--- config.mk ---
export PLATFORM = asap7
export DESIGN_NAME = alu_res_fmt
export DESIGN_NICKNAME = d
export VERILOG_FILES = /design/src/rtl/alu_fmt_pkg.sv /design/src/rtl/alu_bin2bcd.sv /design/src/rtl/alu_res_fmt.sv
export SDC_FILE = /design/constraint.sdc
export NUM_CORES = 1
export LEC_CHECK = 0
export ABC_CLOCK_PERIOD_IN_PS = 190
export BUFFER_PORTS_ARGS = -buffer_cell BUFx2_ASAP7_75t_R
export CAP_MARGIN = 20
export CORE_MARGIN = 0.5
export CORE_UTILIZATION = 40
export CORNER = BC
export CTS_CLUSTER_SIZE = 12
export DETAILED_ROUTE_END_ITERATION = 16
export GPL_TIMING_DRIVEN = 1
export PLACE_DENSITY_LB_ADDON = 0.12
export REMOVE_ABC_BUFFERS = 1
export SYNTH_ARGS = -nofsm -noshare
export SYNTH_HDL_FRONTEND = slang
export SYNTH_SLANG_ARGS = --single-unit
--- constraint.sdc ---
# times in ps, capacitances in fF
create_clock -name clk -period 190 [get_ports clk]
set_input_delay 28.5 -clock clk [delete_from_list [all_inputs] [get_ports clk]]
set_output_delay 28.5 -clock clk [all_outputs]
set_load 3 [all_outputs]
--- src/rtl/alu_fmt_pkg.sv ---
// Shared constants, FSM state encoding and small helpers for the ALU result formatter.
package alu_fmt_pkg;

   localparam logic [3:0] DT_SIGNED   = 4'h1;

   localparam logic [7:0] ASCII_ZERO  = 8'h30;
   localparam logic [7:0] ASCII_MINUS = 8'h2D;
   localparam logic [7:0] ASCII_X     = 8'h78;
   localparam logic [7:0] ASCII_CR    = 8'h0D;
   localparam logic [7:0] ASCII_LF    = 8'h0A;
   localparam logic [7:0] ASCII_EQ    = 8'h3D;

   typedef enum logic [3:0] {
      ST_IDLE,
      ST_ABS,
      ST_CONV,
      ST_SCAN,
      ST_SEND_SIGN,
      ST_SEND_DIG,
      ST_SEND_CR,
      ST_SEND_LF,
      ST_DONE
   } fmt_state_e;

   // Index of the most significant nonzero BCD digit; 0 when the value is zero.
   function automatic logic [3:0] msd_index(input logic [39:0] bcd);
      logic [3:0] idx;
      idx = 4'd0;
      for (int i = 1; i < 10; i++) begin
         if (bcd[i*4 +: 4] != 4'd0) idx = 4'(i);
      end
      return idx;
   endfunction

   function automatic logic [7:0] hex_ascii(input logic [3:0] nib);
      return (nib < 4'd10) ? (8'h30 + {4'h0, nib}) : (8'h37 + {4'h0, nib});
   endfunction

endpackage

--- src/rtl/alu_bin2bcd.sv ---
// Iterative double-dabble: 32-bit binary to 10 BCD digits, one bit per cycle.
module alu_bin2bcd (
   input  logic        clk,
   input  logic        n_rst,
   input  logic        start_i,
   input  logic [31:0] bin_i,
   output logic [39:0] bcd_o,
   output logic        done_o
);

   logic [31:0] bin_q;
   logic [39:0] bcd_q;
   logic [39:0] adj;
   logic [4:0]  cnt_q;
   logic        busy_q;
   logic        done_q;

   // NOTE: every variable assigned in always_comb gets a default first, so no latch is inferred.
   always_comb begin
      adj = bcd_q;
      for (int i = 0; i < 10; i++) begin
         if (adj[i*4 +: 4] >= 4'd5) adj[i*4 +: 4] = adj[i*4 +: 4] + 4'd3;
      end
   end

   // NOTE: state registers use non-blocking assignments so all flops update together on the edge.
   always_ff @(posedge clk or negedge n_rst) begin
      if (!n_rst) begin
         bin_q  <= '0;
         bcd_q  <= '0;
         cnt_q  <= '0;
         busy_q <= 1'b0;
         done_q <= 1'b0;
      end else if (start_i) begin
         bin_q  <= bin_i;
         bcd_q  <= '0;
         cnt_q  <= '0;
         busy_q <= 1'b1;
         done_q <= 1'b0;
      end else if (busy_q) begin
         bin_q  <= {bin_q[30:0], 1'b0};
         bcd_q  <= {adj[38:0], bin_q[31]};
         cnt_q  <= cnt_q + 5'd1;
         busy_q <= (cnt_q != 5'd31);
         done_q <= (cnt_q == 5'd31);
      end else begin
         done_q <= 1'b0;
      end
   end

   assign bcd_o  = bcd_q;
   assign done_o = done_q;

endmodule

--- src/rtl/alu_res_fmt.sv ---
// Formats the ALU result as an ASCII decimal string over a valid/ready byte stream.
// Optional hex output ("0x" + 8 digits) is enabled with macro ALU_RES_FMT_HEX_EN.
module alu_res_fmt
   import alu_fmt_pkg::*;
#(
   parameter bit SEND_CR = 1'b1,
   parameter bit SEND_LF = 1'b1
) (
   input  logic        clk,
   input  logic        n_rst,
   input  logic        alu_done,
   input  logic [3:0]  dtype,
   input  logic [31:0] calc_res,
`ifdef ALU_RES_FMT_HEX_EN
   input  logic        hex_mode,
`endif
   input  logic        tx_ready,
   output logic        tx_valid,
   output logic [7:0]  tx_data,
   output logic        fmt_busy,
   output logic        fmt_done
);

   fmt_state_e  state_q, state_d;
   logic        alu_done_q;
   logic [31:0] res_q, res_d;
   logic        neg_q, neg_d;
   logic        hex_q, hex_d;
   logic [3:0]  idx_q, idx_d;

   logic        start;
   logic        hex_in;
   logic        xfer;
   logic [31:0] mag;
   logic [39:0] bcd;
   logic        bcd_done;
   fmt_state_e  after_dig;

`ifdef ALU_RES_FMT_HEX_EN
   assign hex_in = hex_mode;
`else
   assign hex_in = 1'b0;
`endif

   assign start     = alu_done & ~alu_done_q;
   assign xfer      = tx_valid & tx_ready;
   assign mag       = neg_q ? (~res_q + 32'd1) : res_q;
   assign after_dig = SEND_CR ? ST_SEND_CR : (SEND_LF ? ST_SEND_LF : ST_DONE);

   alu_bin2bcd u_bin2bcd (
      .clk     (clk),
      .n_rst   (n_rst),
      .start_i (state_q == ST_ABS),
      .bin_i   (mag),
      .bcd_o   (bcd),
      .done_o  (bcd_done)
   );

   always_comb begin
      state_d = state_q;
      res_d   = res_q;
      neg_d   = neg_q;
      hex_d   = hex_q;
      idx_d   = idx_q;
      case (state_q)
         ST_IDLE: begin
            if (start) begin
               res_d = calc_res;
               hex_d = hex_in;
               neg_d = ~hex_in & (dtype == DT_SIGNED) & calc_res[31];
               if (hex_in) begin
                  state_d = ST_SEND_SIGN;
                  idx_d   = 4'd1;
               end else begin
                  state_d = ST_ABS;
               end
            end
         end
         ST_ABS:  state_d = ST_CONV;
         ST_CONV: if (bcd_done) state_d = ST_SCAN;
         ST_SCAN: begin
            idx_d   = msd_index(bcd);
            state_d = neg_q ? ST_SEND_SIGN : ST_SEND_DIG;
         end
         ST_SEND_SIGN: begin
            // In hex mode this state carries the two-byte "0x" prefix, counted by idx.
            if (xfer) begin
               if (hex_q && idx_q[0]) begin
                  idx_d = 4'd0;
               end else begin
                  state_d = ST_SEND_DIG;
                  if (hex_q) idx_d = 4'd7;
               end
            end
         end
         ST_SEND_DIG: begin
            if (xfer) begin
               if (idx_q != 4'd0) idx_d = idx_q - 4'd1;
               else               state_d = after_dig;
            end
         end
         ST_SEND_CR: if (xfer) state_d = SEND_LF ? ST_SEND_LF : ST_DONE;
         ST_SEND_LF: if (xfer) state_d = ST_DONE;
         ST_DONE:    state_d = ST_IDLE;
         default:    state_d = ST_IDLE;
      endcase
   end

   always_ff @(posedge clk or negedge n_rst) begin
      if (!n_rst) begin
         state_q    <= ST_IDLE;
         alu_done_q <= 1'b0;
         res_q      <= '0;
         neg_q      <= 1'b0;
         hex_q      <= 1'b0;
         idx_q      <= '0;
      end else begin
         state_q    <= state_d;
         alu_done_q <= alu_done;
         res_q      <= res_d;
         neg_q      <= neg_d;
         hex_q      <= hex_d;
         idx_q      <= idx_d;
      end
   end

   // Outputs decode registered state only, so they hold steady while tx_ready is low.
   always_comb begin
      tx_valid = 1'b0;
      tx_data  = 8'h00;
      case (state_q)
         ST_SEND_SIGN: begin
            tx_valid = 1'b1;
            tx_data  = hex_q ? (idx_q[0] ? ASCII_ZERO : ASCII_X) : ASCII_MINUS;
         end
         ST_SEND_DIG: begin
            tx_valid = 1'b1;
            tx_data  = hex_q ? hex_ascii(res_q[{idx_q[2:0], 2'b00} +: 4])
                             : (ASCII_ZERO + {4'h0, bcd[{idx_q, 2'b00} +: 4]});
         end
         ST_SEND_CR: begin
            tx_valid = 1'b1;
            tx_data  = ASCII_CR;
         end
         ST_SEND_LF: begin
            tx_valid = 1'b1;
            tx_data  = ASCII_LF;
         end
         default: ;
      endcase
   end

   assign fmt_busy = (state_q != ST_IDLE) && (state_q != ST_DONE);
   assign fmt_done = (state_q == ST_DONE);

endmodule

==> results.toml, run 1 <==
[clock_network]
clkLatencyLatePin_ps = 63
cts_buffer_depth = 2
cts_tree = "built"
path_clk_slew_ps = 11
cts.htree.levels = 4
cts_sinks = 121
cts_buffers = 17
cts.root.buffer_cell = "BUFx4"

[floorplan]
die_h_um = 18.0
die_w_um = 18.0
num_rows = 62
start_util_pct = 40.9
die-area_sq_um = 326
ios = 51
core_area_sq_um = 284

[routing]
wl_per_cell_um = 1.87
drc = 0
vias = 9186
vias_per_cell = 6.59
drt_first_pass_iters = 4
first_iter_violations = 207
finalWirelength_um = 2610
final_antenna_net_count = 0

[critical_path]
critical_path_class = "reg -> out"
arrival_ps = 243
max_stage_delay_ps = 50
start_kind = "flop"
crit_chain = "BUFx6f, NAND2x1, OA211x2, OR3x1, AND4x1, AO221x1, BUFx3"
critPathRequiredTime_ps = 162
worstSetupEndpointType = "output pin"
worstPathMaxFanout = 15
critPathSlowestCell = "DFFASRHQNx1"

[timing]
worst_slew_pin_slew_ps = 93.5
maxSlewHeadroom_pct = 70.8
setup_ws_ps = -81.6
slew_viol_final = 0
setup_violations = 101
grt_setup_unrepaired = "yes"
holdWs_ps = 2.03
post-route-period-util_pct = 143
fin_worst_skew_ps = 4.64
fmax_mhz = 3680
period_minus_slack_ps = 272
final_hold_viol_count = 0

[power_and_ir_drop]
combPwrFrac_pct = 63.6
seqPwrFrac_pct = 23.1
switching_share_pct = 36.6
internal-power_mw = 5.50
ir_worst_vdd_uv = 13500
power.switching_mw = 3.17
clockPowerShare_pct = 13.2
pwr_density_cell_nw_per_um2 = 55000
p_leak_nw = 95.2
finalPower_mw = 8.66

[final_layout]
drive_gt1_share_pct = 47.2
num-fill-cells = 1503
area_growth_pct = 35.5
final_nets = 1298
register_area_sq_um = 45.9
design_area_sq_um = 157
antenna_cells = 0
fin_util_pct = 55.5
multi_input_area_sq_um = 64.6

[logic_synthesis]
synth_top_area_cell = "DFFASRHQNx1"
yosys_register_bits = 121
synthArstFlopShare_pct = 100
synth_area_sq_um = 116
synth.top_cell.area_share_pct = 39.5
ys_seq_area_share_pct = 39.5
syn_avg_cell_area_sq_um = 0.135
ys_warn_count = 1
synthTopCellsByArea = "DFFASRHQNx1, AO21x1, NAND2x1, OA211x2, NOR2x1"
yosysUniqueCellTypes = 40
syn_inst = 859
synth_flop_cell = "DFFASRHQNx1"

[outcome]
run_status = "finished with violations"
violations = "setup timing"

[global_routing]
grt_pass1_wl_um = 4060
grt_usage_pct = 9.84
grt_pass1_vias = 8370
grt-ovfl-total = 0
grt_max_degree = 43

[placed_design]
place_area_sq_um = 135
gp_congestion = 0.561
hpwl_um = 1740
port_buffers = 48

[run]
cap_violations = 0

[worst_hold_path]
min_path_type = "in -> async"
## final cells by class
| cell class | instances | share of cell area (%) |
|---|---|---|
| clock buffer | 24 | 3.00 |
| timing repair buffer | 328 | 19.1 |
| clock inverter | 7 | 0.408 |
| multi-input combinational | 612 | 41.1 |
| tie | 123 | 3.42 |
| inverter | 55 | 1.62 |
| sequential | 121 | 29.1 |
| tap | 124 | 2.30 |
## kinds of logic after synthesis
| group | Yosys count | share of synthesized area, % |
|---|---|---|
| AOI/OAI and AO/OA | 273 | 24.6 |
| and+or+nand+nor | 297 | 23.2 |
| DFF | 121 | 39.5 |
| xor gates and xnor gates | 39 | 5.45 |
| other | 2 | 0.0753 |
| buffers and inverters | 127 | 7.24 |
## repair_timing
| item | CTS | global route |
|---|---|---|
| setup endpoints to repair | 37 | 75 |
| endpoints found under the hold margin | 69 | 1 |
| pin swaps | 32 | 36 |
| setup buffers | 18 | 13 |
| resized for setup | 29 | 90 |
| hold buffers | 103 | 1 |
| cloned | 5 | 10 |
## worst paths after layout
check	start	to	slack, ps	cells after the start
worst max-delay path	idx_q[0]	tx_data[2]	-82	7
worst min-delay path	n_rst	u_bin2bcd.bcd_o[35]	2	4
worst max register to register	state_q[3]	res_q[29]	-23	8
worst min register to register	u_bin2bcd.cnt_q[4]	u_bin2bcd.done_o	49	2
max in group asynchronous	n_rst	res_q[17]	145	4
min in group clk	dtype[3]	neg_q	6	5
## layer usage
| layer | part of all wire, % | wire length [um] | vias up | GRT usage (%) |
|---|---|---|---|---|
| M1 | - | - | 3643 | - |
| M2 | 38 | 996 | 5172 | 21.9 |
| M3 | 55 | 1430 | 336 | 21.7 |
| M4 | 5.4 | 140 | 35 | 2.31 |
| M5 | 1.5 | 38 | 0 | 1.91 |
| M6 | 0 | 0 | 0 | 0 |
| M7 | 0 | 0 | - | 0 |
## layout by cell type, fill, tap and decap left out, drive strengths merged, types with 11 or more instances in the layout
cell         n
AND2        57
NOR2        59
INV         62
XNOR2       11
OA211       49
BUF        352
OA21        34
OR3         19
XOR2        28
AO21       141
AND3        25
NAND2       82
AOI211      11
AND4        33
DFFASRHQN  121
TIEHI      121
## worst max-delay path, delay by kind of cell (launching register included)
kind                   cells  cell delay (ps)
flip-flops                 1               50
AO/OA/AOI/OAI              2               48
buffers and inverters      2               37
AND/OR/NAND/NOR            3               43
## power by group through the flow
stage          sequential [mW]  clock, mW  combinational [mW]
6_report                  2.00       1.15                5.51
5_1_grt                   2.04       1.20                5.73
4_1_cts                   1.99       1.16                5.18
3_5_place_dp              2.02          0                4.90
3_3_place_gp              2.02          0                4.89
2_1_floorplan             2.25          0                3.55
## registers in the layout, summed over array words and instances (netlist names)
signal and count:
u_bin2bcd.busy_q 1, state_q 4, res_q 32, u_bin2bcd.bin_q 32
u_bin2bcd.done_o 1, u_bin2bcd.bcd_o 40, u_bin2bcd.cnt_q 5, neg_q 1
alu_done_q 1, idx_q 4
## Yosys cell counts, types with 19 or more instances
cell type / number
AND3x1: 23
NOR2x1: 59
AO21x1: 139
BUFx2: 59
DFFASRHQNx1: 121
NAND2x1: 82
XOR2x2: 23
AND4x1: 32
AND2x2: 57
OA211x2: 49
INVx1: 51
OR3x1: 19
OA21x2: 34
## metrics by stage
stage               setup WS, ps  std cells  setup TNS [ps]
floorplan                   -351        908          -25297
global placement           -16.5       1213           -96.7
detailed placement         -17.0       1213            -104
CTS                        -83.8       1370            -550
global route               -89.4       1394           -1985
finish                     -81.6       1394           -1484
No activity file was read; power rests on OpenSTA's default activity.
==> run 2: changes to the inputs <==
Settings changed: CORE_MARGIN 0.5 to 1.
==> run 2 against run 1 <==
Compared with the run above:
- first-iteration DRC count decreased by 1.9%
- worst hold slack improved by 0.38 ps
- the run still ends with setup timing unresolved
- largest cell class unchanged
- critical path depth unchanged
==> results.toml, run 2 (synthesis gave the netlist of run 1 again) <==
[outcome]
run_status = "finished with violations"
violations = "setup timing"

[clock_network]
clkLatencyLatePin_ps = 64
cts_sinks = 121
cts_buffer_depth = 2
cts.htree.levels = 4
cts.root.buffer_cell = "BUFx4"
path_clk_slew_ps = 14
cts_buffers = 17
cts_tree = "built"

[critical_path]
reg2reg_slack_ps = -29
arrival_ps = 248
worstPathMaxFanout = 16
critPathSlowestCell = "DFFASRHQNx1"
max_stage_delay_ps = 52
critical_path_class = "reg -> out"
crit_chain = "BUFx6f, NAND2x1, OA211x2, OR3x1, AO32x1, AO21x1, BUFx3"
start_kind = "flop"
critPathRequiredTime_ps = 162
worstSetupEndpointType = "output pin"

[final_layout]
layout_commonest_cell = "BUFx2"
final_nets = 1306
design_area_sq_um = 161
num-fill-cells = 1516
final_cell_mix = "BUFx2, BUFx3, AO21x1, DFFASRHQNx1, TIEHIx1"
largest_register_ffs = 40
area_growth_pct = 38.2
drive_gt1_share_pct = 47.0
antenna_cells = 0

[floorplan]
die-area_sq_um = 363
die_w_um = 19.0
start_util_pct = 40.8
die_h_um = 19.0
ios = 51
core_area_sq_um = 285
num_rows = 62

[routing]
drt_first_pass_iters = 3
wl_per_cell_um = 1.98
first_iter_violations = 203
finalWirelength_um = 2780
drc = 0
vias = 9330
final_antenna_net_count = 0
vias_per_cell = 6.65

[timing]
final_hold_viol_count = 0
post-route-period-util_pct = 145
period_minus_slack_ps = 276
slew_viol_final = 0
maxSlewHeadroom_pct = 67.2
holdWs_ps = 2.41
fmax_mhz = 3620
worst_slew_pin_slew_ps = 105
fin_worst_skew_ps = 4.58
grt_setup_unrepaired = "yes"
setup_violations = 109
setup_ws_ps = -86.1

[power_and_ir_drop]
p_leak_nw = 101
ir_worst_vdd_uv = 13900
pwr_density_cell_nw_per_um2 = 55000

[global_routing]
grt_max_degree = 46
grt_usage_pct = 8.94
grt-ovfl-total = 0
grt_pass1_vias = 8297
grt_pass1_wl_um = 4170

[placed_design]
place_area_sq_um = 136
port_buffers = 48
hpwl_um = 1780
gp_congestion = 0.559

[worst_hold_path]
min_path_type = "in -> reg"

[run]
cap_violations = 0
-- run 2: cell count changes in the layout (fill, tap and decap cells not counted), moves of 3 or more --
cell and delta:
AND2x2 -6, AND2x4 +6, BUFx12f +13, NAND2x1 -3
NAND2x2 +3, NOR2x1 +5, NOR2x2 -5
-- run 2: what timing repair did --
action,4_1_cts,5_1_grt
hold buffers,98,3
endpoints found under the hold margin,60,3
setup buffers,24,16
setup endpoints to repair,30,113
pin swaps,21,35
cloned,6,13
gates resized for setup,61,83
-- run 2: final timing paths --
kind                       depth (start not counted)    startpoint                   to
min reg2reg                                        1      idx_q[3]             idx_q[3]
max in group asynchronous                          4         n_rst             res_q[3]
max                                                7      idx_q[0]           tx_data[1]
max reg2reg                                        8    state_q[1]            res_q[15]
min                                                4  calc_res[31]            res_q[31]
min in group asynchronous                          4         n_rst  u_bin2bcd.bin_q[30]
-- run 2: power breakdown --
group | internal [mW] | switching (mW)
logic | 3.37 | 2.36
registers | 1.56 | 0.434
clock network | 0.661 | 0.440
total | 5.60 | 3.24
-- run 2: layout make-up --
cell class | count | area, sq um | share of cell area, %
Tap cell | 124 | 3.62 | 2.25
Inverter | 55 | 2.52 | 1.57
Timing Repair Buffer | 338 | 33.5 | 20.9
Sequential cell | 121 | 45.9 | 28.6
Multi-Input combinational cell | 610 | 64.5 | 40.2
Tie cell | 123 | 5.38 | 3.35
Clock inverter | 8 | 0.714 | 0.445
Clock buffer | 24 | 4.40 | 2.74
-- run 2: worst max-delay path: cells and delay by family, from the launching register on --
family | cells | cell delay, ps
AO/OA/AOI/OAI | 3 | 64
flip-flops | 1 | 52
buffers and inverters | 2 | 38
AND/OR/NAND/NOR | 2 | 28
-- run 2: layer usage --
metal | GRT usage, % | wire length (um) | part of all wire [%] | vias up
M1 | - | - | - | 3654
M2 | 20.0 | 1070 | 38 | 5261
M3 | 19.4 | 1510 | 54 | 384
M4 | 2.41 | 170 | 6.1 | 31
M5 | 1.44 | 30 | 1.1 | 0
M6 | 0 | 0 | 0 | 0
M7 | 0 | 0 | 0 | -
-- run 2: through the flow --
step | std cells | setup TNS [ps] | setup slack (ps) | utilization [%] | power (mW)
2_1_floorplan | 908 | -25297 | -351 | - | 5.80
3_3_place_gp | 1213 | -144 | -21.4 | 47.6 | 6.93
3_5_place_dp | 1213 | -148 | -19.5 | 47.6 | 6.94
4_1_cts | 1373 | -1171 | -87.5 | 53.7 | 8.46
5_1_grt | 1403 | -2462 | -95.3 | 56.4 | 9.13
6_report | 1403 | -2011 | -86.1 | 56.4 | 8.83
==> run 3: changes to the inputs <==
Settings changed: ABC_CLOCK_PERIOD_IN_PS 190 to 290, GPL_TIMING_DRIVEN 1 to 0.
Clock period 190 ps to 290 ps, I/O delays scaled along.
==> run 3 against run 2 <==
Compared with the run above:
- the flow still finishes with violations (setup timing)
- die area did not move
- critical path depth did not move
- via count fell by 13%
- final cell count fell by 16%
- setup slack improved by 78 ps
- global-route usage fell by 1.2 points
- register-to-register slack improved by 42 ps
- sequential share of layout area rose by 5.5 points
- sequential power fell by 26%
==> results.toml, run 3 (synthesis gave the netlist of run 1 again) <==
[global_routing]
grt_max_degree = 59
grt_usage_pct = 7.74
grt_pass1_vias = 7531
grt_pass1_wl_um = 3650
grt-ovfl-total = 0

[clock_network]
cts.htree.levels = 4
cts_sinks = 121
clkLatencyLatePin_ps = 63
cts_tree = "built"
cts.root.buffer_cell = "BUFx4"
cts_buffers = 17
path_clk_slew_ps = 13
cts_buffer_depth = 2

[final_layout]
num-fill-cells = 1512
layout_commonest_cell = "AO21x1"
final_cell_mix = "AO21x1, DFFASRHQNx1, TIEHIx1, BUFx2, NAND2x1"
largest_register_ffs = 40
final_nets = 1079
antenna_cells = 0
fin_cells = 1175
design_area_sq_um = 135
drive_gt1_share_pct = 32.3
area_growth_pct = 16.0

[floorplan]
die_h_um = 19.0
die-area_sq_um = 363
die_w_um = 19.0
start_util_pct = 40.8
core_area_sq_um = 285
num_rows = 62
ios = 51

[routing]
drc = 0
finalWirelength_um = 2240
drt_first_pass_iters = 4
first_iter_violations = 209
vias_per_cell = 6.91
vias = 8120
final_antenna_net_count = 0
wl_per_cell_um = 1.90

[run]
cap_violations = 0

[timing]
final_hold_viol_count = 0
worst_slew_pin_slew_ps = 196
slew_viol_final = 0
post-route-period-util_pct = 103
tns_ps = -23.5
grt_setup_unrepaired = "yes"
period_minus_slack_ps = 298
fmax_mhz = 3350
fin_worst_skew_ps = 4.52
setup_violations = 4
setup_ws_ps = -8.12
maxSlewHeadroom_pct = 38.6

[critical_path]
max_stage_delay_ps = 53
worstPathMaxFanout = 16
critPathBufInv = 2
r2r_cells = 5
critPathRequiredTime_ps = 247
critical_path_class = "reg -> out"
worstSetupEndpointType = "output pin"
cp.depth = 7
start_kind = "flop"
arrival_ps = 255
crit_family = "flip-flops"
critPathSlowestCell = "DFFASRHQNx1"
crit_chain = "BUFx6f, NAND2x1, OA211x2, OR3x1, AND4x1, AO221x1, BUFx3"

[outcome]
run_status = "finished with violations"
violations = "setup timing"

[placed_design]
hpwl_um = 1520
place_inst = 1091
place_area_sq_um = 126
gp_congestion = 0.531
port_buffers = 48

[power_and_ir_drop]
ir_worst_vdd_uv = 7470
pwr_density_cell_nw_per_um2 = 35900
p_leak_nw = 72.5
finalPower_mw = 4.84

[worst_hold_path]
holdPathStages = 3
min_path_type = "in -> reg"
-- run 3: stage by stage --
stage	setup slack [ps]	util (%)	hold slack (ps)
floorplan	-251	-	26.6
global placement	-416	43.1	46.9
detailed placement	-28.8	44.1	47.1
CTS	-9.06	47.3	0.0122
global route	-16.7	47.3	0.0237
finish	-8.12	47.3	3.47
-- run 3: final timing paths --
| kind | from | endpoint | slack, ps |
|---|---|---|---|
| setup reg to reg | neg_q | u_bin2bcd.bin_q[25] | 14 |
| hold / removal | calc_res[19] | res_q[19] | 3 |
| setup / recovery | idx_q[0] | tx_data[2] | -8 |
| hold reg to reg | u_bin2bcd.bin_q[0] | u_bin2bcd.bin_q[0] | 49 |
| min in group asynchronous | n_rst | u_bin2bcd.bcd_o[32] | 7 |
| max in group asynchronous | n_rst | res_q[9] | 186 |
-- run 3: area by class of cell --
class / instances / area, sq um / area share [%]
timing repair buffer: 112 / 10.7 / 7.98
sequential: 121 / 45.9 / 34.0
tie: 123 / 5.38 / 3.99
clock inverter: 12 / 1.11 / 0.823
tap: 124 / 3.62 / 2.68
multi-input combinational: 609 / 61.8 / 45.9
clock buffer: 19 / 3.67 / 2.73
inverter: 55 / 2.49 / 1.85
-- run 3: repair_timing --
item	4_1_cts	5_1_grt
hold endpoints to repair	64	1
setup buffers	7	0
cloned	0	0
resized for setup	8	0
hold buffers	45	1
endpoints found under the setup margin	5	4
-- run 3: metal layers --
layer  global-route usage (%)  vias up  routed length [um]
M2                       18.2     4572                 933
M4                       2.07       41                 114
M1                          -     3200                   -
M5                       1.76        0                  37
M6                          0        0                   0
M7                          0        -                   0
M3                       15.8      307                1150
-- run 3: worst register-to-register path, stage by stage (launching register included) --
cell	delay, ps
DFFASRHQNx1	122
AO21x1	38
OA21x2	24
AND4x1	34
XOR2x2	30
OA21x2	14
-- run 3: power by group --
group,leakage (nW),internal (mW),total [mW],switching [mW]
Sequential,13.7,1.02,1.48,0.453
Combinational,54.5,1.57,2.69,1.11
Clock,4.33,0.380,0.676,0.296
Total,72.5,2.98,4.84,1.86
